File: config.mk
export PLATFORM = ihp-sg13g2
export DESIGN_NAME = if_fetch_flat
export DESIGN_NICKNAME = d
export VERILOG_FILES = /design/src/rtl/if_fetch_pkg.sv /design/src/rtl/if_fetch_if.sv /design/src/rtl/if_fetch.sv /design/src/flat_wrapper.sv
export SDC_FILE = /design/constraint.sdc
export NUM_CORES = 1
export LEC_CHECK = 0
export BUFFER_PORTS_ARGS = -buffer_cell sg13g2_buf_2
export CAP_MARGIN = 5
export CELL_PAD_IN_SITES_DETAIL_PLACEMENT = 1
export CELL_PAD_IN_SITES_GLOBAL_PLACEMENT = 1
export CORE_UTILIZATION = 40
export CTS_CLUSTER_SIZE = 8
export DETAILED_ROUTE_END_ITERATION = 10
export GPL_TIMING_DRIVEN = 0
export PLACE_DENSITY = 0.88
export SYNTH_ARGS = -nofsm -noshare
export SYNTH_HDL_FRONTEND = slang
export SYNTH_SLANG_ARGS = --single-unit
File: constraint.sdc
create_clock -name clk -period 1.59 [get_ports clk]
set_input_delay 0.318 -clock clk [delete_from_list [all_inputs] [get_ports clk]]
set_output_delay 0.318 -clock clk [all_outputs]
set_load 0.05 [all_outputs]
File: src/rtl/if_fetch_pkg.sv
// Shared types and constants for the instruction-fetch stage.
// The byte-wide memory bus and the fetch FSM encoding live here.
package if_fetch_pkg;

  localparam int unsigned AddrW = 32;
  localparam int unsigned InstW = 32;
  localparam int unsigned ByteW = 8;

  typedef logic [AddrW-1:0] addr_t;
  typedef logic [InstW-1:0] inst_t;
  typedef logic [ByteW-1:0] byte_t;

  localparam addr_t Zero32 = '0;
  localparam addr_t PcStep = 32'd4;

  typedef enum logic [2:0] {
    StS0   = 3'd0,
    StS1   = 3'd1,
    StS2   = 3'd2,
    StS3   = 3'd3,
    StS4   = 3'd4,
    StHold = 3'd5
  } fetch_state_e;

endpackage

File: src/rtl/if_fetch_if.sv
// Byte-wide synchronous instruction-memory bus: address/read-enable out, data back
// one cycle after the address.
interface if_fetch_if;
  import if_fetch_pkg::*;

  addr_t mem_a;
  logic  mem_re;
  byte_t mem_din;

  modport master (output mem_a, output mem_re, input mem_din);
  modport slave  (input mem_a, input mem_re, output mem_din);

endinterface

File: src/rtl/if_fetch.sv
// Instruction fetch: assembles one 32-bit instruction from four byte reads and
// presents {pc, inst, valid} to IF/ID, honouring stall and branch redirect.
module if_fetch
  import if_fetch_pkg::*;
#(
  parameter logic [31:0] RESET_PC = 32'h0000_0000
) (
  input  logic              clk,
  input  logic              rst,
  input  logic              stall,
  input  logic              branch_flag,
  input  addr_t             branch_target,
  if_fetch_if.master        mem,
  output addr_t             if_pc,
  output inst_t             if_inst,
  output logic              if_valid
);

  fetch_state_e state_q, state_d;
  addr_t        pc_q, pc_d;
  byte_t        b0_q, b0_d, b1_q, b1_d, b2_q, b2_d;
  addr_t        if_pc_q, if_pc_d;
  inst_t        if_inst_q, if_inst_d;
  logic         if_valid_q, if_valid_d;

  addr_t        mem_a;
  logic         mem_re;

  always_comb begin
    state_d    = state_q;
    pc_d       = pc_q;
    b0_d       = b0_q;
    b1_d       = b1_q;
    b2_d       = b2_q;
    if_pc_d    = if_pc_q;
    if_inst_d  = if_inst_q;
    if_valid_d = if_valid_q;

    if (branch_flag) begin
      // Redirect wins over stall and over an instruction completing in S4.
      state_d    = StS0;
      pc_d       = branch_target;
      if_valid_d = 1'b0;
    end else begin
      unique case (state_q)
        StS0: state_d = StS1;
        StS1: begin
          b0_d    = mem.mem_din;
          state_d = StS2;
        end
        StS2: begin
          b1_d    = mem.mem_din;
          state_d = StS3;
        end
        StS3: begin
          b2_d    = mem.mem_din;
          state_d = StS4;
        end
        StS4: begin
          if_inst_d  = {mem.mem_din, b2_q, b1_q, b0_q};
          if_pc_d    = pc_q;
          if_valid_d = 1'b1;
          pc_d       = pc_q + PcStep;
          state_d    = StHold;
        end
        StHold: begin
          // The S0 address issue is folded into HOLD on release.
          if (!stall) begin
            if_valid_d = 1'b0;
            state_d    = StS1;
          end
        end
        default: state_d = StS0;
      endcase
    end
  end

  always_comb begin
    mem_a  = pc_q;
    mem_re = 1'b0;
    if (!rst && !branch_flag) begin
      unique case (state_q)
        StS0:   mem_re = 1'b1;
        StS1: begin
          mem_a  = pc_q + 32'd1;
          mem_re = 1'b1;
        end
        StS2: begin
          mem_a  = pc_q + 32'd2;
          mem_re = 1'b1;
        end
        StS3: begin
          mem_a  = pc_q + 32'd3;
          mem_re = 1'b1;
        end
        StHold: mem_re = !stall;
        default: mem_re = 1'b0;
      endcase
    end
  end

  always_ff @(posedge clk) begin
    if (rst) begin
      state_q    <= StS0;
      pc_q       <= RESET_PC;
      b0_q       <= '0;
      b1_q       <= '0;
      b2_q       <= '0;
      if_pc_q    <= Zero32;
      if_inst_q  <= Zero32;
      if_valid_q <= 1'b0;
    end else begin
      state_q    <= state_d;
      pc_q       <= pc_d;
      b0_q       <= b0_d;
      b1_q       <= b1_d;
      b2_q       <= b2_d;
      if_pc_q    <= if_pc_d;
      if_inst_q  <= if_inst_d;
      if_valid_q <= if_valid_d;
    end
  end

  assign mem.mem_a  = mem_a;
  assign mem.mem_re = mem_re;
  assign if_pc      = if_pc_q;
  assign if_inst    = if_inst_q;
  assign if_valid   = if_valid_q;

endmodule

File: src/flat_wrapper.sv
// flat-port wrapper written by rule: the top's interface ports become plain ports
module if_fetch_flat import if_fetch_pkg::*;
#(
  parameter logic [31:0] RESET_PC = 32'h0000_0000
)
  (clk, rst, stall, branch_flag, branch_target, if_pc, if_inst, if_valid, mem_mem_a, mem_mem_re, mem_mem_din);
  if_fetch_if mem_i ();
  input  logic clk;
  input  logic rst;
  input  logic stall;
  input  logic branch_flag;
  input  addr_t branch_target;
  output addr_t if_pc;
  output inst_t if_inst;
  output logic if_valid;
  output wire logic [$bits(mem_i.mem_a)-1:0] mem_mem_a;
  output wire logic [$bits(mem_i.mem_re)-1:0] mem_mem_re;
  input wire logic [$bits(mem_i.mem_din)-1:0] mem_mem_din;
  assign mem_mem_a = mem_i.mem_a;
  assign mem_mem_re = mem_i.mem_re;
  assign mem_i.mem_din = mem_mem_din;
  if_fetch #(.RESET_PC(RESET_PC)) u_core (.clk(clk), .rst(rst), .stall(stall), .branch_flag(branch_flag), .branch_target(branch_target), .mem(mem_i), .if_pc(if_pc), .if_inst(if_inst), .if_valid(if_valid));
endmodule
==> results of run 1 <==
==> through the flow <==
stage	utilization [%]	instances	worst slack, ns	total power (W)
after detailed placement	49.6	1196	-0.625	0.00497
after floorplan	-	994	-0.219	0.00475
after CTS	59.8	1335	-0.564	0.00935
after global routing	61.5	1366	-1.00	0.00971
after global placement	48.2	1134	-0.328	0.00493
final	61.5	1366	-0.929	0.00948
==> sequential cells by signal, summed over array words and instances (netlist names) <==
name,count
u_core.if_pc,32
u_core.if_valid,1
u_core.pc_q,32
u_core.b1_q,8
u_core.b2_q,8
u_core.state_q,3
u_core.if_inst,32
u_core.b0_q,8
==> placed cells by master (no fill, tap or decap), types with 5 or more instances in the layout <==
cell	n
o21ai_1	44
nor3_1	5
nand4_1	21
and4_1	6
dfrbpq_2	14
a22oi_1	5
nor3_2	11
a21oi_2	18
buf_1	160
nor2_1	20
nand2_2	9
nand3_1	41
nand2_1	211
buf_8	105
xor2_1	15
and3_1	12
tiehi	124
nor2_2	8
or2_1	8
buf_2	152
nand2b_1	6
dfrbpq_1	110
and2_1	13
inv_1	18
buf_16	24
xnor2_1	25
buf_4	24
a21oi_1	113
nor4_2	14
==> worst min-delay path, stage by stage <==
cell     delay, ns
buf_2         0.06
o21ai_1       0.08
a21oi_1       0.04
==> layout make-up <==
cell class                      count  area (µm²)  area share [%]
Clock buffer                       50        1510            7.65
Buffer                             81        1030            5.22
Multi-Input combinational cell    634        6210            31.4
Inverter                           15        83.5           0.422
Timing Repair Buffer              334        3910            19.8
Tie cell                          124         900            4.55
Sequential cell                   124        6100            30.9
Clock inverter                      4        21.8           0.110
==> how the worst min path moves through the flow <==
| stage | startpoint | endpoint | cells after the start |
|---|---|---|---|
| 3_3_place_gp | u_core.b2_q[6] | u_core.if_inst[22] | 2 |
| 2_1_floorplan | u_core.b0_q[0] | u_core.if_inst[0] | 2 |
| 3_5_place_dp | u_core.b2_q[6] | u_core.if_inst[22] | 2 |
| 5_1_grt | branch_target[8] | u_core.pc_q[8] | 3 |
| 6_report | branch_target[8] | u_core.pc_q[8] | 3 |
| 4_1_cts | branch_target[15] | u_core.pc_q[15] | 3 |
==> routing by layer <==
metal   routed length (µm)  up-vias
Metal4                5950       21
Metal1                   -     3903
Metal3               19600      614
Metal2               25600     4321
Metal5                 107        -
==> cells by family after synthesis <==
logic type / count (synthesis)
and+or+nand+nor: 400
DFF: 124
other: 1
buffers and inverters: 112
muxes: 5
AOI/OAI and AO/OA: 189
xor gates and xnor gates: 40
==> timing repair <==
item                                    in CTS  in global routing
setup buffers                              100                 50
pin swaps                                   65                 47
endpoints found under the setup margin      91                100
resized for setup                          172                 72
==> power by group <==
group,switching (W),internal (W)
registers,0.0000413,0.00431
clock network,0.00135,0.00300
logic,0.000488,0.000300
==> results.txt, run 1 <==
Initial Utilization -> 40.9%
TritonCTS clock tree -> built
worst-path fanout max -> 8
Final Hold Vio Count -> 0
CP startpoint -> u_core.state_q[2]
pwr dens -> 480 nW/µm²
Slowest cell on crit path -> a221oi_1
DRT antenna net count -> 0
required time worst endpoint -> 1.27 ns
Synth area leader -> dfrbpq_1
Core Area -> 32,100 µm²
crit path DAT -> 2.20 ns
clock slew at reported path FFs -> 0.03 ns
violated checks -> fanout limit, setup timing
Clock Sinks -> 124
Final Cycle Share -> 158%
share of layout cells above drive strength 1 -> 28.2%
synth top area cells -> dfrbpq_1 46%, nand2_1 12%, a21oi_1 9.0%
FP Rows -> 47
GR Layer Usage Metal2 -> 34.7%
Setup crit end -> mem_mem_a[17]
Worst R2R End -> u_core.state_q[2]
status -> finished, violations left
syn avg cell area -> 15.1 µm²
Worst path top cell family by delay -> buffers and inverters
detail-routed net length per standard cell -> 37.5 µm
HP Class -> in -> reg
Via Count -> 8,859
max incr delay on CP -> 0.28 ns
synth warn -> 1
WP buf/inv -> 7
Cell Area, Synth -> 13,200 µm²
total grt overflow -> 0
R2R cell count -> 27
Die W -> 216 µm
vias in the first global route -> 8,499
largest family of logic cells by synthesized area -> simple AND/OR/NAND/NOR gates
post-synthesis mux area share -> 0.717%
Starting DRT DRC Count -> 833
leakage -> 774 nW
htree depth -> 5
largest net degree at the start of global routing -> 17
hold_buf cts -> 0
crit end category -> output pin
HPWL Detailed -> 29,100 µm
share of the synthesized area in the top cell type -> 46.2%
synthesized flop and latch total -> 124
Port Buf Inserts -> 140
max-cap violations -> 0
top-count cell post-synth -> nand2_1
Clk Latency, worst-skew pair -> 0.38 ns
Initial DRT Pass Iterations -> 5
max-fanout violation count -> 1
Total GRT Usage -> 13.0%
Antenna diodes -> 0
# setup viols final -> 45
fillers -> 2,178
Final WS setup -> -0.929 ns
post-synthesis simple-gate area fraction -> 26.8%
min cycle time layout -> 2.52 ns
Most common cell on crit path -> buf_8
Max VDD drop -> 6.27 mV
compound-gate portion of the synthesized area -> 13.4%
Routed WL -> 51,200 µm
top cells by count, synth -> 219 x nand2_1, 131 x a21oi_1, 124 x dfrbpq_1, 50 x buf_1, 44 x o21ai_1
DRC -> 0
Metal3 Track Usage GR -> 18.0%
actual slew at the worst max-slew pin -> 0.379 ns
crit path launch type -> flip-flop
IO Pins -> 142
nets@finish -> 1,407
final instance area -> 19,800 µm²
Hold Slack -> 0.137 ns
XOR/XNOR Fraction of Synth Area -> 4.41%
final slew viol count -> 0
worst-path cell chain -> buf_8 > buf_16 > nand3b_1 > buf_1 > o21ai_1 > buf_2 > buf_2 > buf_8 > nand3_1 > a221oi_1 > or2_1 > buf_8
synthesized instance count -> 871
Slew HR -> 84.9%
CTS Buf Count -> 49
reg2reg start -> u_core.state_q[2]
die area -> 46,800 µm²
busiest grt layer -> Metal2
Metal4 Use GR -> 1.49%
Crit Path Class -> reg -> out
RSZ-0062 raised after global routing -> true
first-pass GRT wire length -> 68,400 µm
sequential share of the synthesized area -> 46.2%
Top FF cell, synth -> dfrbpq_1
initial antenna violation count -> 0
skew final -> 0.0131 ns
area grow syn2layout -> 50.2%
Tap Cells -> 0
Root Driver -> buf_8
Vias/cell -> 6.49
RePlAce Congestion -> 0.531
Longest Clk Path Bufs -> 3
Reg2Reg Setup Slack -> -0.83 ns
maximum clock frequency -> 0.397 GHz
CP Depth -> 12
die height -> 216 µm
setup_tns -> -24.78 ns
Cell Area, Placed -> 16,000 µm²
post-synthesis cell type count -> 37
Power figures use the tool's default switching activity.
==> run 2, diff against run 1 <==
--- a/config.mk
+++ b/config.mk
@@ -14,6 +14,7 @@
 export DETAILED_ROUTE_END_ITERATION = 10
 export GPL_TIMING_DRIVEN = 0
 export PLACE_DENSITY = 0.88
+export RECOVER_POWER = 25
 export SYNTH_ARGS = -nofsm -noshare
 export SYNTH_HDL_FRONTEND = slang
 export SYNTH_SLANG_ARGS = --single-unit
==> results.txt, run 2 (same netlist as run 1, synthesis figures left out) <==
status -> finished, violations left
violated checks -> fanout limit, setup timing
skew final -> 0.0119 ns (-0.00112 ns)
crit path DAT -> 2.21 ns (about the same)
DRT antenna net count -> 0 (unchanged)
clock slew at reported path FFs -> 0.03 ns (about the same)
HPWL Detailed -> 29,100 µm (unchanged)
Final Cycle Share -> 159% (+0.80 points)
initial antenna violation count -> 0 (unchanged)
total grt overflow -> 0 (unchanged)
P_int -> 0.00760 W (about the same)
vias in the first global route -> 8,499 (unchanged)
Cell Area, Placed -> 16,000 µm² (unchanged)
detail-routed net length per standard cell -> 37.5 µm (about the same)
die area -> 46,800 µm² (unchanged)
Longest Clk Path Bufs -> 3 (unchanged)
dpl cells -> 1,196 (unchanged)
Max VDD drop -> 6.85 mV (+9.2%)
worst-path fanout max -> 8 (unchanged)
CTS Buf Count -> 49 (unchanged)
Routed WL -> 51,200 µm (about the same)
die height -> 216 µm (unchanged)
Tap Cells -> 0 (unchanged)
hold_buf cts -> 0 (unchanged)
maximum clock frequency -> 0.395 GHz (-0.50%)
IO Pins -> 142 (unchanged)
fillers -> 2,198 (+0.92%)
Via Count -> 8,953 (+1.1%)
commonest cells after routing, fill and taps aside -> 211 x nand2_1, 204 x buf_1, 124 x tiehi
Core Area -> 32,100 µm² (unchanged)
HP Class -> in -> reg
switching part of the total power -> 19.8% (-0.025 points)
Reg power frac -> 45.9% (about the same)
Final Hold Vio Count -> 0 (unchanged)
Most common cell on crit path -> buf_8
leakage -> 773 nW (-0.20%)
reg2reg start -> u_core.state_q[2]
largest net degree at the start of global routing -> 17 (unchanged)
nets@finish -> 1,407 (unchanged)
Vias/cell -> 6.55 (+1.1%)
Total GRT Usage -> 13.0% (unchanged)
htree depth -> 5 (unchanged)
sw power -> 0.00187 W (-0.17%)
Crit Path Class -> reg -> out
worst-path cell chain -> buf_8 > buf_16 > nand3b_1 > buf_1 > o21ai_1 > buf_2 > buf_2 > buf_8 > nand3_1 > a221oi_1 > or2_1 > buf_8
non-filler cells, final -> 1,366 (unchanged)
required time worst endpoint -> 1.27 ns (about the same)
final slew viol count -> 0 (unchanged)
pwr dens -> 481 nW/µm² (+0.36%)
commonest non-fill, non-tap cell in the layout -> nand2_1
share of layout cells above drive strength 1 -> 25.0% (-3.2 points)
Starting DRT DRC Count -> 854 (+2.5%)
Final WS setup -> -0.942 ns (-0.0128 ns)
Clock Sinks -> 124 (unchanged)
Initial Utilization -> 40.9% (unchanged)
Root Driver -> buf_8
final instance area -> 19,700 µm² (-0.40%)
Hold Slack -> 0.140 ns (+0.00249 ns)
min cycle time layout -> 2.53 ns (+0.0128 ns)
max-cap violations -> 0 (unchanged)
Die W -> 216 µm (unchanged)
RePlAce Congestion -> 0.531 (unchanged)
DRC -> 0 (unchanged)
FP Rows -> 47 (unchanged)
max-fanout violation count -> 1 (unchanged)
final cell utilization of the core -> 61.2% (-0.25 points)
RSZ-0062 raised after global routing -> true
Clk pwr share -> 45.8% (about the same)
Initial DRT Pass Iterations -> 5 (unchanged)
crit path launch type -> flip-flop
first-pass GRT wire length -> 68,400 µm (unchanged)
DP Worst Slack -> -0.625 ns (unchanged)
Gate power share -> 8.3% (about the same)
# setup viols final -> 46 (+2.2%)
TritonCTS clock tree -> built
crit end category -> output pin
Slew HR -> 84.5% (-0.40 points)
area grow syn2layout -> 49.6%
Port Buf Inserts -> 140 (unchanged)
WP buf/inv -> 7 (unchanged)
actual slew at the worst max-slew pin -> 0.389 ns (+0.00998 ns)
Worst Hold Launch -> branch_target[17]
CP startpoint -> u_core.state_q[2]
Antenna diodes -> 0 (unchanged)
Worst path top cell family by delay -> buffers and inverters
Clk Latency, worst-skew pair -> 0.38 ns (about the same)
max incr delay on CP -> 0.28 ns (about the same)
Slowest cell on crit path -> a221oi_1
[run 2: cell count changes in the layout (fill, tap and decap cells not counted)]
cell   before  now
buf_2     152  108
buf_1     160  204
[run 2: cell type report]
type / instances / area [µm²] / area share, %
inverter: 15 / 83.5 / 0.424
clock inverter: 4 / 21.8 / 0.111
timing repair buffer: 334 / 3830 / 19.5
multi-input combinational: 634 / 6210 / 31.5
buffer: 81 / 1030 / 5.24
tie: 124 / 900 / 4.57
sequential: 124 / 6100 / 31.0
clock buffer: 50 / 1510 / 7.68
[run 2: power groups by stage]
stage	sequential [W]	clock, W	combinational, W
finish	0.00435	0.00434	0.000787
global route	0.00435	0.00453	0.000832
CTS	0.00434	0.00429	0.000715
detailed placement	0.00436	0	0.000615
global placement	0.00436	0	0.000577
floorplan	0.00435	0	0.000395
[run 2: tightest hold or removal path: stages]
cell and delay (ns):
buf_2 0.06, o21ai_1 0.08, a21oi_1 0.03
[run 2: stage by stage]
stage | power (W) | TNS, ns
final | 0.00948 | -25.60
after global routing | 0.00971 | -28.91
after CTS | 0.00935 | -16.99
after detailed placement | 0.00497 | -27.46
after global placement | 0.00493 | -6.49
after floorplan | 0.00475 | -2.95
[run 2: layer usage]
| metal | wire [µm] | part of all wire [%] | global-route usage (%) |
|---|---|---|---|
| Metal2 | 25600 | 50 | 34.7 |
| Metal5 | 190 | 0.37 | 0 |
| Metal3 | 19500 | 38 | 18.0 |
| Metal4 | 5920 | 12 | 1.49 |
[run 2: what timing repair did]
| item | in CTS | in global routing |
|---|---|---|
| pin swaps | 65 | 47 |
| setup buffers | 100 | 50 |
| resized for setup | 172 | 72 |
| hold endpoints to repair | 0 | 0 |
| gates cloned | 0 | 0 |
| setup endpoints to repair | 91 | 100 |
[run 2: path summary, 6_finish.rpt]
path	end	slack (ns)	cells past startpoint
hold reg to reg	u_core.if_pc[28]	0.29	2
setup / recovery	mem_mem_a[17]	-0.94	12
setup reg to reg	u_core.state_q[2]	-0.85	27
hold / removal	u_core.pc_q[17]	0.14	3
==> run 3, diff against run 2 <==
--- a/config.mk
+++ b/config.mk
@@ -5,6 +5,7 @@
 export SDC_FILE = /design/constraint.sdc
 export NUM_CORES = 1
 export LEC_CHECK = 0
+export ABC_AREA = 1
 export BUFFER_PORTS_ARGS = -buffer_cell sg13g2_buf_2
 export CAP_MARGIN = 5
 export CELL_PAD_IN_SITES_DETAIL_PLACEMENT = 1
@@ -13,7 +14,7 @@
 export CTS_CLUSTER_SIZE = 8
 export DETAILED_ROUTE_END_ITERATION = 10
 export GPL_TIMING_DRIVEN = 0
-export PLACE_DENSITY = 0.88
+export PLACE_DENSITY = 0.89
 export RECOVER_POWER = 25
 export SYNTH_ARGS = -nofsm -noshare
 export SYNTH_HDL_FRONTEND = slang
==> results.txt, run 3 <==
Reg2Reg Setup Slack -> -0.84 ns (about the same)
clock slew at reported path FFs -> 0.03 ns (about the same)
synthesized instance count -> 943 (+8.3%)
Slowest cell on crit path -> dfrbpq_2
Cell Area, Synth -> 13,200 µm² (+0.12%)
Port Buf Inserts -> 140 (unchanged)
R2R cell count -> 22 (-19%)
status -> finished, violations left
die height -> 216 µm (about the same)
commonest non-fill, non-tap cell in the layout -> buf_1
Routed WL -> 63,700 µm (+24%)
Synth area leader -> dfrbpq_1
Final Cycle Share -> 155% (-4.3 points)
synthesized flop and latch total -> 124 (unchanged)
reg2reg start -> u_core.pc_q[2]
worst-path cell chain -> nand3_1 > buf_4 > nor2_2 > buf_8 > nand3_1 > buf_4 > buf_1 > nor2_2 > nand2_1 > xnor2_1 > o21ai_1 > buf_4
RSZ-0062 raised after global routing -> true
non-filler cells, final -> 1,469 (+7.5%)
HPWL Detailed -> 34,400 µm (+18%)
final slew viol count -> 0 (unchanged)
share of layout cells above drive strength 1 -> 32.3% (+7.4 points)
Die W -> 216 µm (about the same)
CP startpoint -> u_core.pc_q[2]
Via Count -> 10,171 (+14%)
maximum clock frequency -> 0.406 GHz (+2.8%)
Setup crit end -> mem_mem_a[24]
required time worst endpoint -> 1.27 ns (about the same)
Worst R2R End -> u_core.pc_q[26]
Longest Clk Path Bufs -> 3 (unchanged)
Clock Sinks -> 124 (unchanged)
area grow syn2layout -> 60.9%
crit path DAT -> 2.14 ns (-0.07 ns)
max-cap violations -> 0 (unchanged)
htree depth -> 5 (unchanged)
Hold Path Depth -> 3 (unchanged)
HP Class -> in -> reg
Clk Latency, worst-skew pair -> 0.38 ns (about the same)
DP Worst Slack -> -1.08 ns (-0.451 ns)
Total GRT Usage -> 15.2% (+2.2 points)
TritonCTS clock tree -> built
Starting DRT DRC Count -> 1,145 (+34%)
final instance area -> 21,200 µm² (+7.7%)
Antenna diodes -> 0 (unchanged)
sequential share of the synthesized area -> 46.1% (-0.054 points)
dpl cells -> 1,261 (+5.4%)
vias in the first global route -> 9,272 (+9.1%)
top cells by count, synth -> 144 x a21oi_1, 124 x dfrbpq_1, 123 x o21ai_1, 109 x nand2_1, 104 x inv_1
syn avg cell area -> 14.0 µm² (-7.5%)
max-fanout violation count -> 1 (unchanged)
hold_buf cts -> 0 (unchanged)
post-synthesis cell type count -> 32 (-14%)
DRT antenna net count -> 0 (unchanged)
CTS Buf Count -> 49 (unchanged)
top-count cell post-synth -> a21oi_1
violated checks -> fanout limit, setup timing
pwr dens -> 452 nW/µm² (-6.1%)
Final Hold Vio Count -> 0 (unchanged)
Top FF cell, synth -> dfrbpq_1
Tap Cells -> 0 (unchanged)
synth top area cells -> dfrbpq_1 46%, a21oi_1 9.9%, o21ai_1 8.5%
share of the synthesized area in the top cell type -> 46.1% (-0.054 points)
Initial DRT Pass Iterations -> 5 (unchanged)
actual slew at the worst max-slew pin -> 0.350 ns (-0.0392 ns)
nets@finish -> 1,510 (+7.3%)
IO Pins -> 142 (unchanged)
Max VDD drop -> 8.67 mV (+27%)
Final WS setup -> -0.873 ns (+0.0689 ns)
Initial Utilization -> 41.0% (+0.051 points)
fillers -> 2,107 (-4.1%)
commonest cells after routing, fill and taps aside -> 186 x buf_1, 124 x tiehi, 123 x o21ai_1
worst-path fanout max -> 6 (-2)
RePlAce Congestion -> 0.575 (+8.3%)
# setup viols final -> 130 (+180%)
crit path launch type -> flip-flop
min cycle time layout -> 2.46 ns (-0.0689 ns)
max incr delay on CP -> 0.21 ns (-0.07 ns)
crit end category -> output pin
Vias/cell -> 6.92 (+5.6%)
leakage -> 702 nW (-9.1%)
first-pass GRT wire length -> 78,400 µm (+15%)
Slew HR -> 86.0% (+1.6 points)
Core Area -> 32,100 µm² (unchanged)
Tot Pwr -> 0.00958 W (+1.0%)
final cell utilization of the core -> 65.9% (+4.7 points)
total grt overflow -> 0 (unchanged)
FP Rows -> 47 (unchanged)
Crit Path Class -> reg -> out
synth warn -> 1 (unchanged)
skew final -> 0.00920 ns (-0.00274 ns)
detail-routed net length per standard cell -> 43.4 µm (+16%)
Cell Area, Placed -> 15,900 µm² (-0.16%)
die area -> 46,900 µm² (+0.11%)
Most common cell on crit path -> buf_4
initial antenna violation count -> 0 (unchanged)
largest net degree at the start of global routing -> 17 (unchanged)
Root Driver -> buf_8
DRC -> 0 (unchanged)
run 3: logic make-up after synthesis:
kind of cell	after synthesis	synth area share (%)
buf+inv	180	10.3
xor+xnor	16	1.76
other cells	1	0.0551
flops	124	46.1
simple gates	313	19.7
compound gates	309	22.1
run 3: repair_timing:
action / 4_1_cts / 5_1_grt
gates cloned: 0 / 0
pin swaps: 55 / 71
setup buffers: 125 / 74
resized for setup: 235 / 167
setup endpoints to repair: 129 / 136
run 3: cell type report:
cell class,instances,area (µm²),area share [%]
clock buffers,50,1510,7.13
plain buffers,60,1030,4.88
tie cells,124,900,4.25
inverters,114,735,3.47
flip-flops and latches,124,6100,28.8
repair buffers,355,4500,21.2
multi-input cells,638,6390,30.2
clock inverters,4,21.8,0.103
run 3: power by group:
group	switching, W	internal [W]	total [W]
Combinational	0.000554	0.000290	0.000844
Sequential	0.0000501	0.00431	0.00436
Clock	0.00138	0.00300	0.00437
run 3: how the worst min path moves through the flow:
stage	startpoint	endpoint	slack [ns]
finish	branch_target[0]	u_core.pc_q[0]	0.14
global placement	u_core.if_pc[13]	u_core.if_pc[13]	0.27
detailed placement	u_core.if_pc[13]	u_core.if_pc[13]	0.28
global route	branch_target[0]	u_core.pc_q[0]	0.14
floorplan	u_core.b0_q[0]	u_core.b0_q[0]	0.27
CTS	branch_target[1]	u_core.pc_q[1]	0.11
run 3: worst max-delay path, delay by kind of cell (launching register included):
family	cells	cell delay (ns)
AO/OA/AOI/OAI	1	0.17
flip-flops	1	0.21
XOR/XNOR	1	0.16
AND/OR/NAND/NOR	5	0.61
buffers and inverters	5	0.63
run 3: metrics by stage:
step	setup TNS, ns	hold slack [ns]
floorplan	-1.51	0.269
global placement	-19.81	0.275
detailed placement	-78.80	0.284
CTS	-17.43	0.111
global route	-54.21	0.139
finish	-43.76	0.143
run 3: routing by layer:
layer | share of wire [%] | wire length [µm] | global-route usage (%)
Metal2 | 46 | 29600 | 38.5
Metal4 | 16 | 10500 | 4.00
Metal5 | 0.25 | 161 | 0
Metal3 | 37 | 23500 | 20.7
